$ cat config.mk
export PLATFORM = ihp-sg13g2
export DESIGN_NAME = fir_coef_reader
export DESIGN_NICKNAME = d
export VERILOG_FILES = /design/src/rtl/ddc_pkg.sv /design/src/rtl/coef_skid_fifo.sv /design/src/rtl/fir_coef_reader.sv
export SDC_FILE = /design/constraint.sdc
export NUM_CORES = 1
export LEC_CHECK = 0
export ABC_AREA = 1
export BUFFER_PORTS_ARGS = -buffer_cell sg13g2_buf_2
export CAP_MARGIN = 10
export CORE_MARGIN = 20
export CORE_UTILIZATION = 40
export CTS_BUF_LIST = sg13g2_buf_4
export CTS_CLUSTER_DIAMETER = 200
export DETAILED_ROUTE_END_ITERATION = 7
export HOLD_SLACK_MARGIN = 0.15
export MAX_ROUTING_LAYER = Metal4
export PLACE_DENSITY_LB_ADDON = 0.15
export SLEW_MARGIN = 20
export SYNTH_ARGS = -nofsm -noshare
export SYNTH_HDL_FRONTEND = slang
export SYNTH_SLANG_ARGS = --single-unit
$ cat constraint.sdc
create_clock -name clk -period 1.1 [get_ports clk]
set_input_delay 0.11 -clock clk [delete_from_list [all_inputs] [get_ports clk]]
set_output_delay 0.11 -clock clk [all_outputs]
set_load 0.005 [all_outputs]
$ cat src/rtl/ddc_pkg.sv
// Shared definitions for the DDC datapath: ROM geometry and the
// coefficient-reader sequencer state encoding.
package ddc_pkg;

  localparam int ROM_AW = 11;  // 3 bank bits + 8 tap bits
  localparam int ROM_DW = 18;  // two's complement coefficient width
  localparam int BANK_W = 3;
  localparam int TAP_W  = 8;

  typedef enum logic [1:0] {
    IDLE  = 2'd0,
    FETCH = 2'd1,
    DRAIN = 2'd2
  } fir_rd_state_t;

endpackage

$ cat src/rtl/coef_skid_fifo.sv
// Small circular buffer that holds coefficients read from the ROM until
// the MAC takes them. Push and pop may happen in the same cycle. The
// entry count is exported so the reader can limit its outstanding reads.
module coef_skid_fifo #(
  parameter int DEPTH = 4,
  parameter int W     = 27
) (
  input  logic                         clk,
  input  logic                         reset_n,
  input  logic                         push,
  input  logic [W-1:0]                 push_data,
  input  logic                         pop,
  output logic [W-1:0]                 head,
  output logic [$clog2(DEPTH+1)-1:0]   occ
);

  localparam int AW    = $clog2(DEPTH);
  localparam int OCC_W = $clog2(DEPTH+1);

  logic [W-1:0]  mem [DEPTH];
  logic [AW-1:0] wr_ptr;
  logic [AW-1:0] rd_ptr;

  // Storage array; contents need no reset because occ gates visibility.
  always_ff @(posedge clk) begin
    if (push) mem[wr_ptr] <= push_data;
  end

  // Pointer and occupancy bookkeeping; pointers wrap naturally (DEPTH is 2^n).
  always_ff @(posedge clk) begin
    if (!reset_n) begin
      wr_ptr <= '0;
      rd_ptr <= '0;
      occ    <= '0;
    end else begin
      if (push) wr_ptr <= wr_ptr + 1'b1;
      if (pop)  rd_ptr <= rd_ptr + 1'b1;
      case ({push, pop})
        2'b10:   occ <= occ + 1'b1;
        2'b01:   occ <= occ - 1'b1;
        default: occ <= occ;
      endcase
    end
  end

  assign head = mem[rd_ptr];

  // The reader's credit rule must never let a write land on a full buffer.
  a_no_overflow: assert property (@(posedge clk) disable iff (!reset_n)
    push |-> (occ != OCC_W'(DEPTH)));

endmodule

$ cat src/rtl/fir_coef_reader.sv
// Read-side sequencer for the FIR coefficient ROM. A start walks one bank
// tap by tap, absorbs the ROM's one-cycle registered read latency and
// streams {coef, tap, last} to the MAC through a small buffer.
//
// Handshake: coef_valid means coef/coef_tap/coef_last hold a real entry;
// a transfer happens on every rising edge where coef_valid & coef_ready;
// while coef_valid & !coef_ready the three data outputs do not change, and
// coef_valid never drops without a transfer (except on reset).
module fir_coef_reader
  import ddc_pkg::*;
#(
  parameter int NTAPS  = 122,
  parameter int ADDR_W = ROM_AW,
  parameter int DATA_W = ROM_DW,
  parameter int DEPTH  = 4
) (
  input  logic                clk,
  input  logic                reset_n,
  input  logic                start,
  input  logic [BANK_W-1:0]   bank,
  output logic                busy,
  output logic                done,
  output logic                rom_ce,
  output logic                rom_oce,
  output logic                rom_reset,
  output logic [ADDR_W-1:0]   rom_ad,
  input  logic [DATA_W-1:0]   rom_dout,
  output logic [DATA_W-1:0]   coef,
  output logic [TAP_W-1:0]    coef_tap,
  output logic                coef_last,
  output logic                coef_valid,
  input  logic                coef_ready,
  output fir_rd_state_t       state_dbg
);

  localparam int FW    = DATA_W + TAP_W + 1;
  localparam int OCC_W = $clog2(DEPTH+1);

  fir_rd_state_t     state;
  fir_rd_state_t     state_nxt;
  logic [BANK_W-1:0] bank_q;
  logic [8:0]        tap;
  logic              inflight;
  logic [TAP_W-1:0]  inflight_tap;
  logic              rom_reset_q;
  logic [OCC_W-1:0]  occ;
  logic [FW-1:0]     head;
  logic              issue_ok;
  logic              last_issue;
  logic              drain_done;
  logic              pop;

  // Credit: outstanding reads (buffered + in flight) must stay below DEPTH.
  assign issue_ok   = (int'(occ) + int'(inflight)) < DEPTH;
  assign last_issue = (tap == 9'(NTAPS-1));
  assign drain_done = (occ == '0) && !inflight;

  // State register.
  always_ff @(posedge clk) begin
    if (!reset_n) state <= IDLE;
    else          state <= state_nxt;
  end

  // Next-state logic: start is only honoured from IDLE.
  always_comb begin
    state_nxt = state;
    case (state)
      IDLE:    if (start) state_nxt = FETCH;
      FETCH:   if (issue_ok && last_issue) state_nxt = DRAIN;
      DRAIN:   if (drain_done) state_nxt = IDLE;
      default: state_nxt = IDLE;
    endcase
  end

  // FSM outputs: ROM issue strobe, done pulse and busy window.
  always_comb begin
    rom_ce = 1'b0;
    done   = 1'b0;
    busy   = 1'b0;
    case (state)
      FETCH: begin
        rom_ce = issue_ok;
        busy   = 1'b1;
      end
      DRAIN: begin
        done = drain_done;
        busy = !drain_done;
      end
      default: ;
    endcase
  end

  // Bank latch, tap counter and the one-cycle read-in-flight tracker.
  always_ff @(posedge clk) begin
    if (!reset_n) begin
      bank_q       <= '0;
      tap          <= '0;
      inflight     <= 1'b0;
      inflight_tap <= '0;
    end else begin
      inflight <= rom_ce;
      if (state == IDLE && start) begin
        bank_q <= bank;
        tap    <= '0;
      end else if (rom_ce) begin
        inflight_tap <= tap[TAP_W-1:0];
        tap          <= tap + 1'b1;
      end
    end
  end

  // ROM synchronous reset follows reset_n one cycle late.
  always_ff @(posedge clk) begin
    rom_reset_q <= ~reset_n;
  end

  assign rom_reset = rom_reset_q;
  assign rom_oce   = 1'b1;
  assign rom_ad    = rom_ce ? ADDR_W'({bank_q, tap[TAP_W-1:0]}) : '0;

  assign coef_valid = (occ != '0);
  assign pop        = coef_valid && coef_ready;

  coef_skid_fifo #(
    .DEPTH (DEPTH),
    .W     (FW)
  ) u_fifo (
    .clk       (clk),
    .reset_n   (reset_n),
    .push      (inflight),
    .push_data ({rom_dout, inflight_tap, (inflight_tap == TAP_W'(NTAPS-1))}),
    .pop       (pop),
    .head      (head),
    .occ       (occ)
  );

  assign coef      = coef_valid ? head[FW-1 -: DATA_W] : '0;
  assign coef_tap  = coef_valid ? head[TAP_W:1] : '0;
  assign coef_last = coef_valid && head[0];
  assign state_dbg = state;

endmodule

$ cat ihp-sg13g2_excerpts/config.mk
# Excerpt of ihp-sg13g2/config.mk
# A value set with ?= is a default, which the design's own settings replace.
export DONT_USE_CELLS += \
sg13g2_lgcp_1 \
sg13g2_sighold \
sg13g2_slgcp_1 \
sg13g2_dfrbp_2
export MIN_ROUTING_LAYER    ?= Metal2
export MAX_ROUTING_LAYER    ?= Metal5
$ cat ihp-sg13g2_excerpts/tech.lef
# Excerpt of ihp-sg13g2/lef/sg13g2_tech.lef
LAYER Metal1
  TYPE ROUTING ;
  DIRECTION HORIZONTAL ;
  PITCH 0.42 ;
  WIDTH 0.16 ;
END Metal1
LAYER Metal2
  TYPE ROUTING ;
  DIRECTION VERTICAL ;
  PITCH 0.48 ;
  WIDTH 0.20 ;
END Metal2
LAYER Metal3
  TYPE ROUTING ;
  DIRECTION HORIZONTAL ;
  PITCH 0.42 ;
  WIDTH 0.20 ;
END Metal3
LAYER Metal4
  TYPE ROUTING ;
  DIRECTION VERTICAL ;
  PITCH 0.48 ;
  WIDTH 0.20 ;
END Metal4
LAYER Metal5
  TYPE ROUTING ;
  DIRECTION HORIZONTAL ;
  PITCH 0.42 ;
  WIDTH 0.20 ;
END Metal5
# Excerpt of ihp-sg13g2/lef/sg13g2_stdcell.lef
SITE CoreSite
  CLASS CORE ;
  SIZE 0.48 BY 3.78 ;
END CoreSite
$ cat ihp-sg13g2_excerpts/setRC.tcl
# Excerpt of ihp-sg13g2/setRC.tcl
# kohm/um and pF/um, for estimates until the routed wires are extracted.
set_layer_rc -layer Metal2 -resistance 2.53519E-03 -capacitance 1.69121E-04
set_layer_rc -layer Metal3 -resistance 1.54329E-03 -capacitance 1.82832E-04
set_layer_rc -layer Metal4 -resistance 6.31424E-04 -capacitance 1.66454E-04
set_layer_rc -layer Metal5 -resistance 6.84051E-04 -capacitance 8.57431E-05
set_wire_rc -signal -resistance 2.07259E-03 -capacitance 1.73072E-04
set_wire_rc -clock -resistance 2.48603E-03 -capacitance 1.44812E-04
$ cat ihp-sg13g2_excerpts/cells.lib
/* Excerpt of the cell library that the flow read, with its values unchanged. Cells: for some kinds
   of gate, the type with the most total area after synthesis of run 1. It also covers part of the
   worst setup path after synthesis of run 1. Delay tables are given for some arcs of that path, cut
   to the rows and columns near its slews and loads. The other tables are samples, cut to their
   first index points. Everything else is left out. */
/* ihp-sg13g2/lib/sg13g2_stdcell_typ_1p20V_25C.lib */
library (sg13g2_stdcell_typ_1p20V_25C) {
  delay_model : table_lookup;
  capacitive_load_unit (1,pf);
  leakage_power_unit : "1pW";
  time_unit : "1ns";
  voltage_unit : "1V";
  nom_temperature : 25;
  nom_voltage : 1.2;
  operating_conditions (sg13g2_stdcell_typ_1p20V_25C) {
    process : 1;
    temperature : 25;
    voltage : 1.2;
  }
  power_lut_template (POWER_7x7ds1) {
    variable_1 : input_transition_time;
    variable_2 : total_output_net_capacitance;
  }
  lu_table_template (TIMING_DELAY_7x7ds1) {
    variable_1 : input_net_transition;
    variable_2 : total_output_net_capacitance;
  }
  power_lut_template (passive_POWER_7x1ds1) {
    variable_1 : input_transition_time;
  }
  cell (sg13g2_buf_4) {
    area : 14.5152;
    pin (X) {
      direction : "output";
      function : "A";
      timing () {
        related_pin : "A";
        timing_sense : positive_unate;
        timing_type : combinational;
        cell_fall (TIMING_DELAY_7x7ds1) {
          index_1 ("0.0186, 0.0966");
          index_2 ("0.001, 0.0936, 0.156");
          values ( \
            "0.0624446, 0.126646, 0.162059", \
            "0.0998451, 0.165055, 0.200625" \
          );
        }
      }
    }
    pin (A) {
      direction : "input";
      capacitance : 0.00370215;
      rise_capacitance : 0.0038592;
      fall_capacitance : 0.00354511;
    }
  }
  cell (sg13g2_dfrbpq_1) {
    area : 48.9888;
    cell_leakage_power : 510.516;
    pin (Q) {
      direction : "output";
      function : "IQ";
      timing () {
        related_pin : "CLK";
        timing_sense : non_unate;
        timing_type : rising_edge;
        cell_rise (TIMING_DELAY_7x7ds1) {
          index_1 ("0.0186, 0.0966");
          index_2 ("0.001, 0.0234, 0.039");
          values ( \
            "0.156312, 0.221556, 0.264872", \
            "0.193883, 0.259702, 0.303134" \
          );
        }
      }
    }
    pin (CLK) {
      direction : "input";
      capacitance : 0.00276968;
      rise_capacitance : 0.00296935;
      fall_capacitance : 0.00253673;
      internal_power () {
        rise_power (passive_POWER_7x1ds1) {
          index_1 ("0.0186, 0.0966, 0.174");
          values ( \
            "0.0110468, 0.0106605, 0.0106869" \
          );
        }
      }
    }
    pin (D) {
      direction : "input";
      capacitance : 0.00141962;
      rise_capacitance : 0.00140953;
      fall_capacitance : 0.00142972;
    }
    pin (RESET_B) {
      direction : "input";
      capacitance : 0.00508666;
      rise_capacitance : 0.00509659;
      fall_capacitance : 0.00507838;
    }
    ff (IQ,IQN) {
      clear : "RESET_B'";
      clocked_on : "CLK";
      next_state : "D";
    }
  }
  cell (sg13g2_inv_2) {
    area : 7.2576;
    pin (Y) {
      direction : "output";
      function : "!(A)";
      timing () {
        related_pin : "A";
        timing_sense : negative_unate;
        timing_type : combinational;
        cell_fall (TIMING_DELAY_7x7ds1) {
          index_1 ("0.0186, 0.0966");
          index_2 ("0.001, 0.0468");
          values ( \
            "0.0173028, 0.0716669", \
            "0.0342181, 0.117249" \
          );
        }
      }
    }
    pin (A) {
      direction : "input";
      capacitance : 0.00567488;
      rise_capacitance : 0.0057764;
      fall_capacitance : 0.00557335;
    }
  }
  cell (sg13g2_nand2_1) {
    area : 7.2576;
    cell_leakage_power : 81.2456;
    pin (Y) {
      direction : "output";
      function : "!(A*B)";
    }
    pin (A) {
      direction : "input";
      capacitance : 0.00288593;
      rise_capacitance : 0.00292764;
      fall_capacitance : 0.00284422;
    }
    pin (B) {
      direction : "input";
      capacitance : 0.00297812;
      rise_capacitance : 0.00309603;
      fall_capacitance : 0.0028602;
    }
  }
  cell (sg13g2_nand3_1) {
    area : 9.072;
    pin (Y) {
      direction : "output";
      function : "!(A*B*C)";
      timing () {
        related_pin : "C";
        timing_sense : negative_unate;
        timing_type : combinational;
        cell_fall (TIMING_DELAY_7x7ds1) {
          index_1 ("0.0186, 0.0966, 0.174");
          index_2 ("0.001, 0.0234");
          values ( \
            "0.0571511, 0.192513", \
            "0.0828929, 0.223763", \
            "0.099889, 0.250183" \
          );
        }
      }
    }
    pin (A) {
      direction : "input";
      capacitance : 0.00287977;
      rise_capacitance : 0.00291574;
      fall_capacitance : 0.0028438;
    }
    pin (B) {
      direction : "input";
      capacitance : 0.00300949;
      rise_capacitance : 0.00311491;
      fall_capacitance : 0.00290407;
    }
    pin (C) {
      direction : "input";
      capacitance : 0.00297917;
      rise_capacitance : 0.00310025;
      fall_capacitance : 0.00285809;
    }
  }
  cell (sg13g2_nor2_2) {
    area : 10.8864;
    pin (Y) {
      direction : "output";
      function : "!(A+B)";
      timing () {
        related_pin : "B";
        timing_sense : negative_unate;
        timing_type : combinational;
        cell_rise (TIMING_DELAY_7x7ds1) {
          index_1 ("0.0186, 0.0966, 0.174");
          index_2 ("0.001, 0.0234");
          values ( \
            "0.0310609, 0.0993172", \
            "0.0515849, 0.133242", \
            "0.062146, 0.161613" \
          );
        }
      }
    }
    pin (A) {
      direction : "input";
      capacitance : 0.00580332;
      rise_capacitance : 0.0057576;
      fall_capacitance : 0.00584904;
    }
    pin (B) {
      direction : "input";
      capacitance : 0.00560432;
      rise_capacitance : 0.00575112;
      fall_capacitance : 0.00545751;
    }
  }
  cell (sg13g2_nor2b_2) {
    area : 12.7008;
    pin (Y) {
      direction : "output";
      function : "!(A+!B_N)";
      timing () {
        related_pin : "A";
        timing_sense : negative_unate;
        timing_type : combinational;
        cell_rise (TIMING_DELAY_7x7ds1) {
          index_1 ("0.0186, 0.0966");
          index_2 ("0.001, 0.0468");
          values ( \
            "0.0307219, 0.166918", \
            "0.0513053, 0.202243" \
          );
        }
      }
    }
    pin (A) {
      direction : "input";
      capacitance : 0.00567165;
      rise_capacitance : 0.00582798;
      fall_capacitance : 0.00551533;
    }
    pin (B_N) {
      direction : "input";
      capacitance : 0.00268047;
      rise_capacitance : 0.00272502;
      fall_capacitance : 0.00263592;
    }
  }
  cell (sg13g2_o21ai_1) {
    area : 9.072;
    cell_leakage_power : 126.64;
    pin (Y) {
      direction : "output";
      function : "!((A1+A2)*B1)";
      internal_power () {
        related_pin : "B1";
        rise_power (POWER_7x7ds1) {
          index_1 ("0.0186, 0.0966");
          index_2 ("0.001, 0.0234, 0.039");
          values ( \
            "0.00172614, 0.00224959, 0.00224182", \
            "0.00156982, 0.00200902, 0.00204874" \
          );
        }
      }
    }
    pin (A1) {
      direction : "input";
      capacitance : 0.00337155;
      rise_capacitance : 0.00346418;
      fall_capacitance : 0.00327892;
    }
    pin (A2) {
      direction : "input";
      capacitance : 0.0033406;
      rise_capacitance : 0.00352754;
      fall_capacitance : 0.00315366;
    }
    pin (B1) {
      direction : "input";
      capacitance : 0.00320963;
      rise_capacitance : 0.00329962;
      fall_capacitance : 0.00311964;
    }
  }
}
=== Use of the excerpt's cells after synthesis of run 1 ===
{| class="wikitable"
|+ Cells by type
! library cell !! count !! area of all instances (um^2)
|-
| dfrbpq_1 || 141 || 6,907.4
|-
| o21ai_1 || 140 || 1,270.1
|-
| nand2_1 || 133 || 965.3
|-
| nand3_1 || 39 || 353.8
|-
| buf_4 || 13 || 188.7
|-
| nor2_2 || 8 || 87.1
|-
| nor2b_2 || 2 || 25.4
|-
| inv_2 || 3 || 21.8
|-
| types not in the excerpt (17) || 307 || 2,471.2
|-
| total || 786 || 12,290.7
|}

=== Worst setup path after synthesis of run 1, arc by arc ===
OpenSTA, ideal clock, no wires.

* Kind: register -> register
* Launch clock arrival: 0.0000 ns

{| class="wikitable"
|+ Arc by arc
! library cell !! arc !! transitions !! input slew (ns) !! fanout !! load (pF) !! cell delay (ns) !! output arrival (ns)
|-
| dfrbpq_1 || CLK->Q || rise->rise || 0.0000 || 4 || 0.0168 || 0.1933 || 0.1933
|-
| inv_2 || A->Y || rise->fall || 0.0778 || 2 || 0.0084 || 0.0424 || 0.2357
|-
| nor2_2 || B->Y || fall->rise || 0.0291 || 4 || 0.0118 || 0.0675 || 0.3032
|-
| nand3_1 || C->Y || rise->fall || 0.0691 || 1 || 0.0036 || 0.0896 || 0.3928
|-
| buf_4 || A->X || fall->fall || 0.0621 || 5 || 0.0303 || 0.1038 || 0.4965
|-
| buf_8 || A->X || fall->fall || 0.0389 || 10 || 0.0473 || 0.0891 || 0.5856
|-
| nor2b_2 || A->Y || fall->rise || 0.0337 || 4 || 0.0140 || 0.0740 || 0.6597
|-
| nor2_1 || B->Y || rise->fall || 0.0769 || 1 || 0.0054 || 0.0516 || 0.7113
|-
| nor3_2 || C->Y || fall->rise || 0.0352 || 1 || 0.0014 || 0.0531 || 0.7644
|}

* Arrival time: 0.7644 ns
* Data required time: 0.9733 ns
* Path slack: 0.2089 ns

==> impl_metrics.yaml, run 1 <==
global_routing:
  grt_overflow_total: 0
  antenna_found_initial: 0
  grt_first_pass_wirelength_um: 37170
  grt_start_max_net_pins: 17
  grt_pass1_vias: 6149
  groute.usage.overall_pct: 9.478
drt:
  drt_pass_1_iters: 5
  route.detailed.vias_per_inst: 5.052
  drt_drc_violations_left: 0
  totalWireLength_um: 23890
  initialDrtViolationCount: 210
  via_count: 5896
  wire_per_inst_um: 20.47
  ant_nets: 0
critical_path:
  crit_slowest_cell: "sg13g2_dfrbpq_2"
  cp_cell_sequence: "inv_2 -> nor2_2 -> nand3_1 -> buf_2 -> buf_8 -> nor2_2 -> buf_2"
  critical_path.n_buffers_inverters: 4
  timing.rr.start: "state_dbg[0]$_SDFFE_PN0P_"
  cp_max_fo: 3
  largest_delay_contributor_family_on_the_critical_path: "buffers and inverters"
  cp-start-kind: "register"
  crit_path_max_incr_delay_ps: 200
  worstSetupEndpointType: "output pin"
  cp_data_required_time_ps: 990
  rrSetupSlack_ps: -220
  worstRegToRegCells: 13
  worstPathArrival_ps: 1260
  critical_path_class: "reg -> out"
  critical_path.reg2reg.endpoint: "inflight_tap[1]$_SDFFE_PN0P_"
  worstSetupPathDepth: 7
logic_synthesis:
  post_synth_instance_area_um2: 12290
  syn-instance-count: 786
  leading_cell_types_by_total_area_after_synthesis: "sg13g2_dfrbpq_1 (56%), sg13g2_o21ai_1 (10%), sg13g2_nand2_1 (7.9%), sg13g2_a21oi_1 (5.4%), sg13g2_nand2b_1 (4.1%)"
  synth_seq_area_share_pct: 56.20
  ys.warnings.count: 1
  synth.lib_cells_used.distinct: 25
  synthesis.area_per_instance_um2: 15.64
  synthDominantAreaCellType: "sg13g2_dfrbpq_1"
  netlist.area_leader.share_pct: 56.20
  number_of_synthesized_register_bits: 141
power:
  power.share.combinational_pct: 19.9
  power_per_cell_area_nw_per_um2: 807.8
  clkPwrFrac_pct: 22.2
  cellInternalPower_mw: 10.81
  power_frac_seq_pct: 57.8
  cellLeakagePower_nw: 911.6
  totalPowerFinal_mw: 13.64
  switching_share_pct: 20.77
  total_switching_power_mw: 2.834
  irDropWorstVdd_v: 0.02155
place:
  gp_congestion: 0.6380
  dp.cells: 1032
  placement.io_buffers: 69
  dp.final_hpwl_um: 16700
min_path:
  worstHoldStart: "u_fifo.mem[1][11]$_DFFE_PP_"
  timing.hold.worst.class: "reg -> reg"
  whs_path_depth: 2
  hold-path-endpoint: "u_fifo.mem[1][11]$_DFFE_PP_"
cts:
  cts_max_level: 5
  cts_root_buf: "sg13g2_buf_4"
  numClockSinks: 141
  cts_made_buffers: 49
  clock_insertion_delay_at_the_later_pin_of_the_skew_report_ps: 390
  max-clock-path-buffers: 3
  cts.clk_slew.worst_paths_ps: 40
  tritoncts: "done"
sta:
  worst-slew-pin-transition_ps: 260.0
  rsz_0062_raised_after_global_routing: "yes"
  slew_headroom_pct: 89.63
  max_clock_freq_mhz: 731.7
  drv_fanout: 1
  hold_violations_final: 0
  final_min_period_over_clock_period_pct: 124.2
  timing_max_transition_violations_final: 0
  tns_ps: -7452
  clock_skew_ps: 14.79
  post-route-worst-setup-slack_ps: -266.6
  period_minus_slack_ps: 1367
  setup_viol: 45
die:
  taps: 0
  placeableCoreArea_um2: 29720
  die_w_um: 215.3
  design.portCount: 71
  design.die.area_um2: 46350
  die_height_um: 215.3
  placement_rows: 45
  floorplan.initialDensity_pct: 41.36
run:
  cap_viol_max_count: 0
cells_and_area:
  layout.cells.most_common_list: "sg13g2_tiehi (142), sg13g2_o21ai_1 (140), sg13g2_dfrbpq_1 (134), sg13g2_nand2_1 (126), sg13g2_buf_2 (95)"
  mostFrequentLayoutCell: "sg13g2_tiehi"
  fillers: 1641
  count_of_inserted_antenna_diode_cells: 0
  ratio_of_cells_with_drive_above_1_in_the_final_layout_pct: 23.39
  finalNonFillerCells: 1167
  flow.area_growth_from_synthesis_pct: 37.44
  finalNetCount: 1181
outcome:
  run_status: "finished, violations left"
  failed_checks: "fanout limit, setup timing"
==> sequential cells by signal (all words and copies together), names as in the netlist, named ones only <==
name	count
inflight_tap	8
rom_reset	1
u_fifo.mem	108
tap	9
u_fifo.wr_ptr	2
inflight	1
u_fifo.rd_ptr	2
bank_q	3
state_dbg	2
u_fifo.occ	3
==> cell type report <==
type,instances,area [um2],share of cell area [%]
timing repair buffer,228,3008,17.81
tie,142,1031,6.101
multi-input combinational,511,4656,27.56
sequential,141,6920,40.97
inverter,83,495.3,2.932
clock inverter,13,70.76,0.4189
clock buffer,49,711.2,4.211
==> per-stage QoR <==
step	worst slack (ps)	util, %	hold WS (ps)	cell area, um2
after CTS	-221.2	55.36	272.5	16450
final	-266.6	56.84	287.4	16890
after global routing	-378.7	56.84	259.9	16890
after floorplan	208.9	-	246.9	13310
after detailed placement	78.14	47.77	278.9	14200
after global placement	86.50	47.77	274.6	14200
==> how the worst max path moves through the flow <==
stage                                   endpoint                 startpoint  slack (ps)
global placement    inflight_tap[1]$_SDFFE_PN0P_        inflight$_SDFF_PN0_          90
CTS                                    rom_ad[1]  state_dbg[0]$_SDFFE_PN0P_        -220
floorplan                    tap[1]$_SDFFE_PP0P_  state_dbg[0]$_SDFFE_PN0P_         210
global route                           rom_ad[2]  state_dbg[0]$_SDFFE_PN0P_        -380
detailed placement   u_fifo.mem[1][19]$_DFFE_PP_        inflight$_SDFF_PN0_          80
finish                                 rom_ad[2]  state_dbg[0]$_SDFFE_PN0P_        -270
==> logic make-up after synthesis <==
group	Yosys count	synth area share [%]
DFF	141	56.20
xor gates and xnor gates	2	0.2362
and+or+nand+nor	296	19.72
other	1	0.05905
AOI/OAI and AO/OA	213	15.72
buffers and inverters	133	8.060
==> synth_stat cells, drive strengths merged <==
cell / count
nor2: 43
xnor2: 2
nand2b: 55
o21ai: 140
nor2b: 5
nor4: 2
tiehi: 1
nand3: 39
nand2: 138
dfrbpq: 141
nand4: 1
and2: 1
nor3: 12
buf: 50
a21oi: 73
inv: 83
==> power groups by stage <==
stage	combinational, mW	sequential [mW]	clock, mW
2_1_floorplan	1.21	7.88	0
3_5_place_dp	1.84	7.96	0
6_report	2.72	7.89	3.04
3_3_place_gp	1.82	7.95	0
5_1_grt	2.98	7.94	3.35
4_1_cts	2.58	7.89	3.08
==> metal layers <==
| metal | routed length [um] | vias up | global-route usage [%] |
|---|---|---|---|
| Metal5 | 0 | - | - |
| Metal4 | 483 | 0 | 0.1251 |
| Metal3 | 10650 | 77 | 11.57 |
| Metal2 | 12760 | 2542 | 16.16 |
| Metal1 | - | 3277 | - |
==> worst reg2reg max path: stages (launching register included) <==
cell and delay (ps):
sg13g2_dfrbpq_2 200, sg13g2_inv_2 30, sg13g2_nor2_2 60, sg13g2_nand3_1 160, sg13g2_buf_8 150, sg13g2_buf_8 80
sg13g2_nor2_2 70, sg13g2_buf_1 80, sg13g2_buf_1 60, sg13g2_buf_1 70, sg13g2_buf_1 80, sg13g2_buf_2 80
sg13g2_a21oi_1 30, sg13g2_nor2_1 50
==> timing repair <==
item | CTS | global route
endpoints found under the setup margin | 41 | 103
gates resized for setup | 107 | 69
pin swaps | 32 | 33
hold buffers | 24 | 0
hold endpoints to repair | 95 | 0
setup buffers | 41 | 26
No activity file was read; power rests on OpenSTA's default activity.
==> inputs of run 2 (changes only) <==
--- a/config.mk
+++ b/config.mk
@@ -8,7 +8,6 @@
 export ABC_AREA = 1
 export BUFFER_PORTS_ARGS = -buffer_cell sg13g2_buf_2
 export CAP_MARGIN = 10
-export CORE_MARGIN = 20
 export CORE_UTILIZATION = 40
 export CTS_BUF_LIST = sg13g2_buf_4
 export CTS_CLUSTER_DIAMETER = 200
==> constraint.sdc (replaced) <==
create_clock -name clk -period 1.29 [get_ports clk]
set_input_delay 0.129 -clock clk [delete_from_list [all_inputs] [get_ports clk]]
set_output_delay 0.129 -clock clk [all_outputs]
set_load 0.005 [all_outputs]
==> run 2 against run 1 <==
The run still ends with fanout limit, setup timing unresolved. Clock power is 15% lower. Count of clock-buffer cells in the layout stayed put. Combinational power is 20% lower. Flip-flop and latch count stayed put. Core utilization is 3.1 points lower. Non-clock buffer count is 28 lower. Critical path depth stayed put. Routed wire length is 2.7% lower. Critical path type unchanged.
==> impl_metrics.yaml, run 2 (synthesis results as in run 1) <==
die:
  design.portCount: 71
  placement_rows: 46
  floorplan.initialDensity_pct: 40.46
  die_height_um: 210.3
  taps: 0
  design.die.area_um2: 44220
  placeableCoreArea_um2: 30380
  die_w_um: 210.3
critical_path:
  worstRegToRegCells: 6
  critical_path_class: "reg -> out"
  cp_data_required_time_ps: 1160
  worstPathArrival_ps: 1200
  worstSetupEndpointType: "output pin"
  cp-start-kind: "register"
  cp_max_fo: 8
place:
  dp.final_hpwl_um: 16630
  placement.io_buffers: 69
  placement.cell_area_um2: 14030
  post-place-ws_ps: 143.0
  gp_congestion: 0.6580
  dp.cells: 1023
cells_and_area:
  largest_registers: "u_fifo.mem (108), tap (9), inflight_tap (8)"
  finalNetCount: 1153
  ratio_of_cells_with_drive_above_1_in_the_final_layout_pct: 19.32
  largest_reg_flops: 108
  final_cell_area_um2: 16320
  mostFrequentLayoutCell: "sg13g2_tiehi"
  layout.cells.most_common_list: "sg13g2_tiehi (142), sg13g2_o21ai_1 (140), sg13g2_dfrbpq_1 (134), sg13g2_nand2_1 (132), sg13g2_inv_1 (90)"
  count_of_inserted_antenna_diode_cells: 0
  finalNonFillerCells: 1139
  utilization_pct: 53.72
  fillers: 1772
  flow.area_growth_from_synthesis_pct: 32.79
  top_register: "u_fifo.mem"
cts:
  cts_max_level: 5
  max-clock-path-buffers: 3
  cts.clk_slew.worst_paths_ps: 40
  cts_made_buffers: 49
  cts_root_buf: "sg13g2_buf_4"
  clock_insertion_delay_at_the_later_pin_of_the_skew_report_ps: 390
  numClockSinks: 141
  tritoncts: "done"
outcome:
  run_status: "finished, violations left"
  failed_checks: "fanout limit, setup timing"
sta:
  drv_fanout: 1
  worst-slew-pin-transition_ps: 186.8
  post-route-worst-setup-slack_ps: -39.14
  timing_max_transition_violations_final: 0
  final_min_period_over_clock_period_pct: 103.0
  slew_headroom_pct: 92.55
  period_minus_slack_ps: 1329
  rsz_0062_raised_after_global_routing: "yes"
  max_clock_freq_mhz: 752.4
  clock_skew_ps: 9.323
  setup_viol: 21
  hold_violations_final: 0
power:
  cellInternalPower_mw: 9.114
  irDropWorstVdd_v: 0.01834
  total_switching_power_mw: 2.372
  power_frac_seq_pct: 58.5
  power_per_cell_area_nw_per_um2: 703.8
  power.share.combinational_pct: 18.9
  switching_share_pct: 20.65
  clkPwrFrac_pct: 22.5
  cellLeakagePower_nw: 966.2
min_path:
  timing.hold.worst.class: "reg -> reg"
  whs_path_depth: 2
global_routing:
  grt_pass1_vias: 5960
  grt_start_max_net_pins: 17
  grt_overflow_total: 0
  grt_first_pass_wirelength_um: 36530
  groute.usage.overall_pct: 9.806
  antenna_found_initial: 0
drt:
  via_count: 5793
  wire_per_inst_um: 20.42
  detailroute.wirelength.metal3_um: 10260
  initialDrtViolationCount: 216
  ant_nets: 0
  drt_drc_violations_left: 0
  dr_wl_metal4_um: 493
  route.detailed.vias_per_inst: 5.086
  totalWireLength_um: 23260
  detail_route.wirelength.metal2_um: 12510
  drt_pass_1_iters: 4
run:
  cap_viol_max_count: 0
-- run 2: critical path, cell delays in order (launching register included) --
cell             delay, ps
sg13g2_dfrbpq_2        250
sg13g2_inv_8            70
sg13g2_buf_16           90
sg13g2_buf_1            70
sg13g2_a21oi_2          60
sg13g2_o21ai_1          80
sg13g2_a21oi_2         100
sg13g2_buf_2            90
-- run 2: what timing repair did --
item	in CTS	in global routing
hold endpoints to repair	94	0
hold buffers	26	0
pin swaps	25	26
gates resized for setup	82	43
setup buffers	20	8
setup endpoints to repair	40	41
-- run 2: per-stage QoR --
stage / total power [mW] / TNS (ps) / hold slack, ps
3_5_place_dp: 8.316 / 0 / 278.8
2_1_floorplan: 7.753 / 0 / 265.4
5_1_grt: 12.03 / -4868 / 246.6
4_1_cts: 11.30 / -476.4 / 269.2
6_report: 11.49 / -420.9 / 286.1
3_3_place_gp: 8.292 / 0 / 274.6
-- run 2: cell type report --
| cell class | count | area, um2 | share of cell area, % |
|---|---|---|---|
| multi-input cells | 511 | 4547 | 27.86 |
| clock buffers | 49 | 711.2 | 4.358 |
| tie cells | 142 | 1031 | 6.315 |
| clock inverters | 13 | 70.76 | 0.4336 |
| repair buffers | 200 | 2556 | 15.66 |
| inverters | 83 | 484.4 | 2.968 |
| flip-flops and latches | 141 | 6920 | 42.40 |
-- run 2: routing by layer --
layer   GRT usage, %  part of all wire, %
Metal2         17.90                   54
Metal4             0                  2.1
Metal5             -                    0
Metal3         11.12                   44
-- run 2: worst paths after layout --
kind | start | to | slack [ps]
worst max-delay path | register | coef_last | -40
worst min-delay path | u_fifo.mem[1][24]$_DFFE_PP_ | u_fifo.mem[1][24]$_DFFE_PP_ | 290
worst max register to register | state_dbg[1]$_SDFFE_PN0P_ | bank_q[2]$_SDFFE_PN0P_ | 120
worst min register to register | u_fifo.mem[1][24]$_DFFE_PP_ | u_fifo.mem[1][24]$_DFFE_PP_ | 290
-- run 2: power by group through the flow --
stage          clock [mW]  sequential [mW]  combinational (mW)
6_report             2.59             6.72                2.18
5_1_grt              2.86             6.76                2.41
3_5_place_dp            0             6.78                1.54
3_3_place_gp            0             6.77                1.52
4_1_cts              2.66             6.72                1.92
2_1_floorplan           0             6.72                1.03
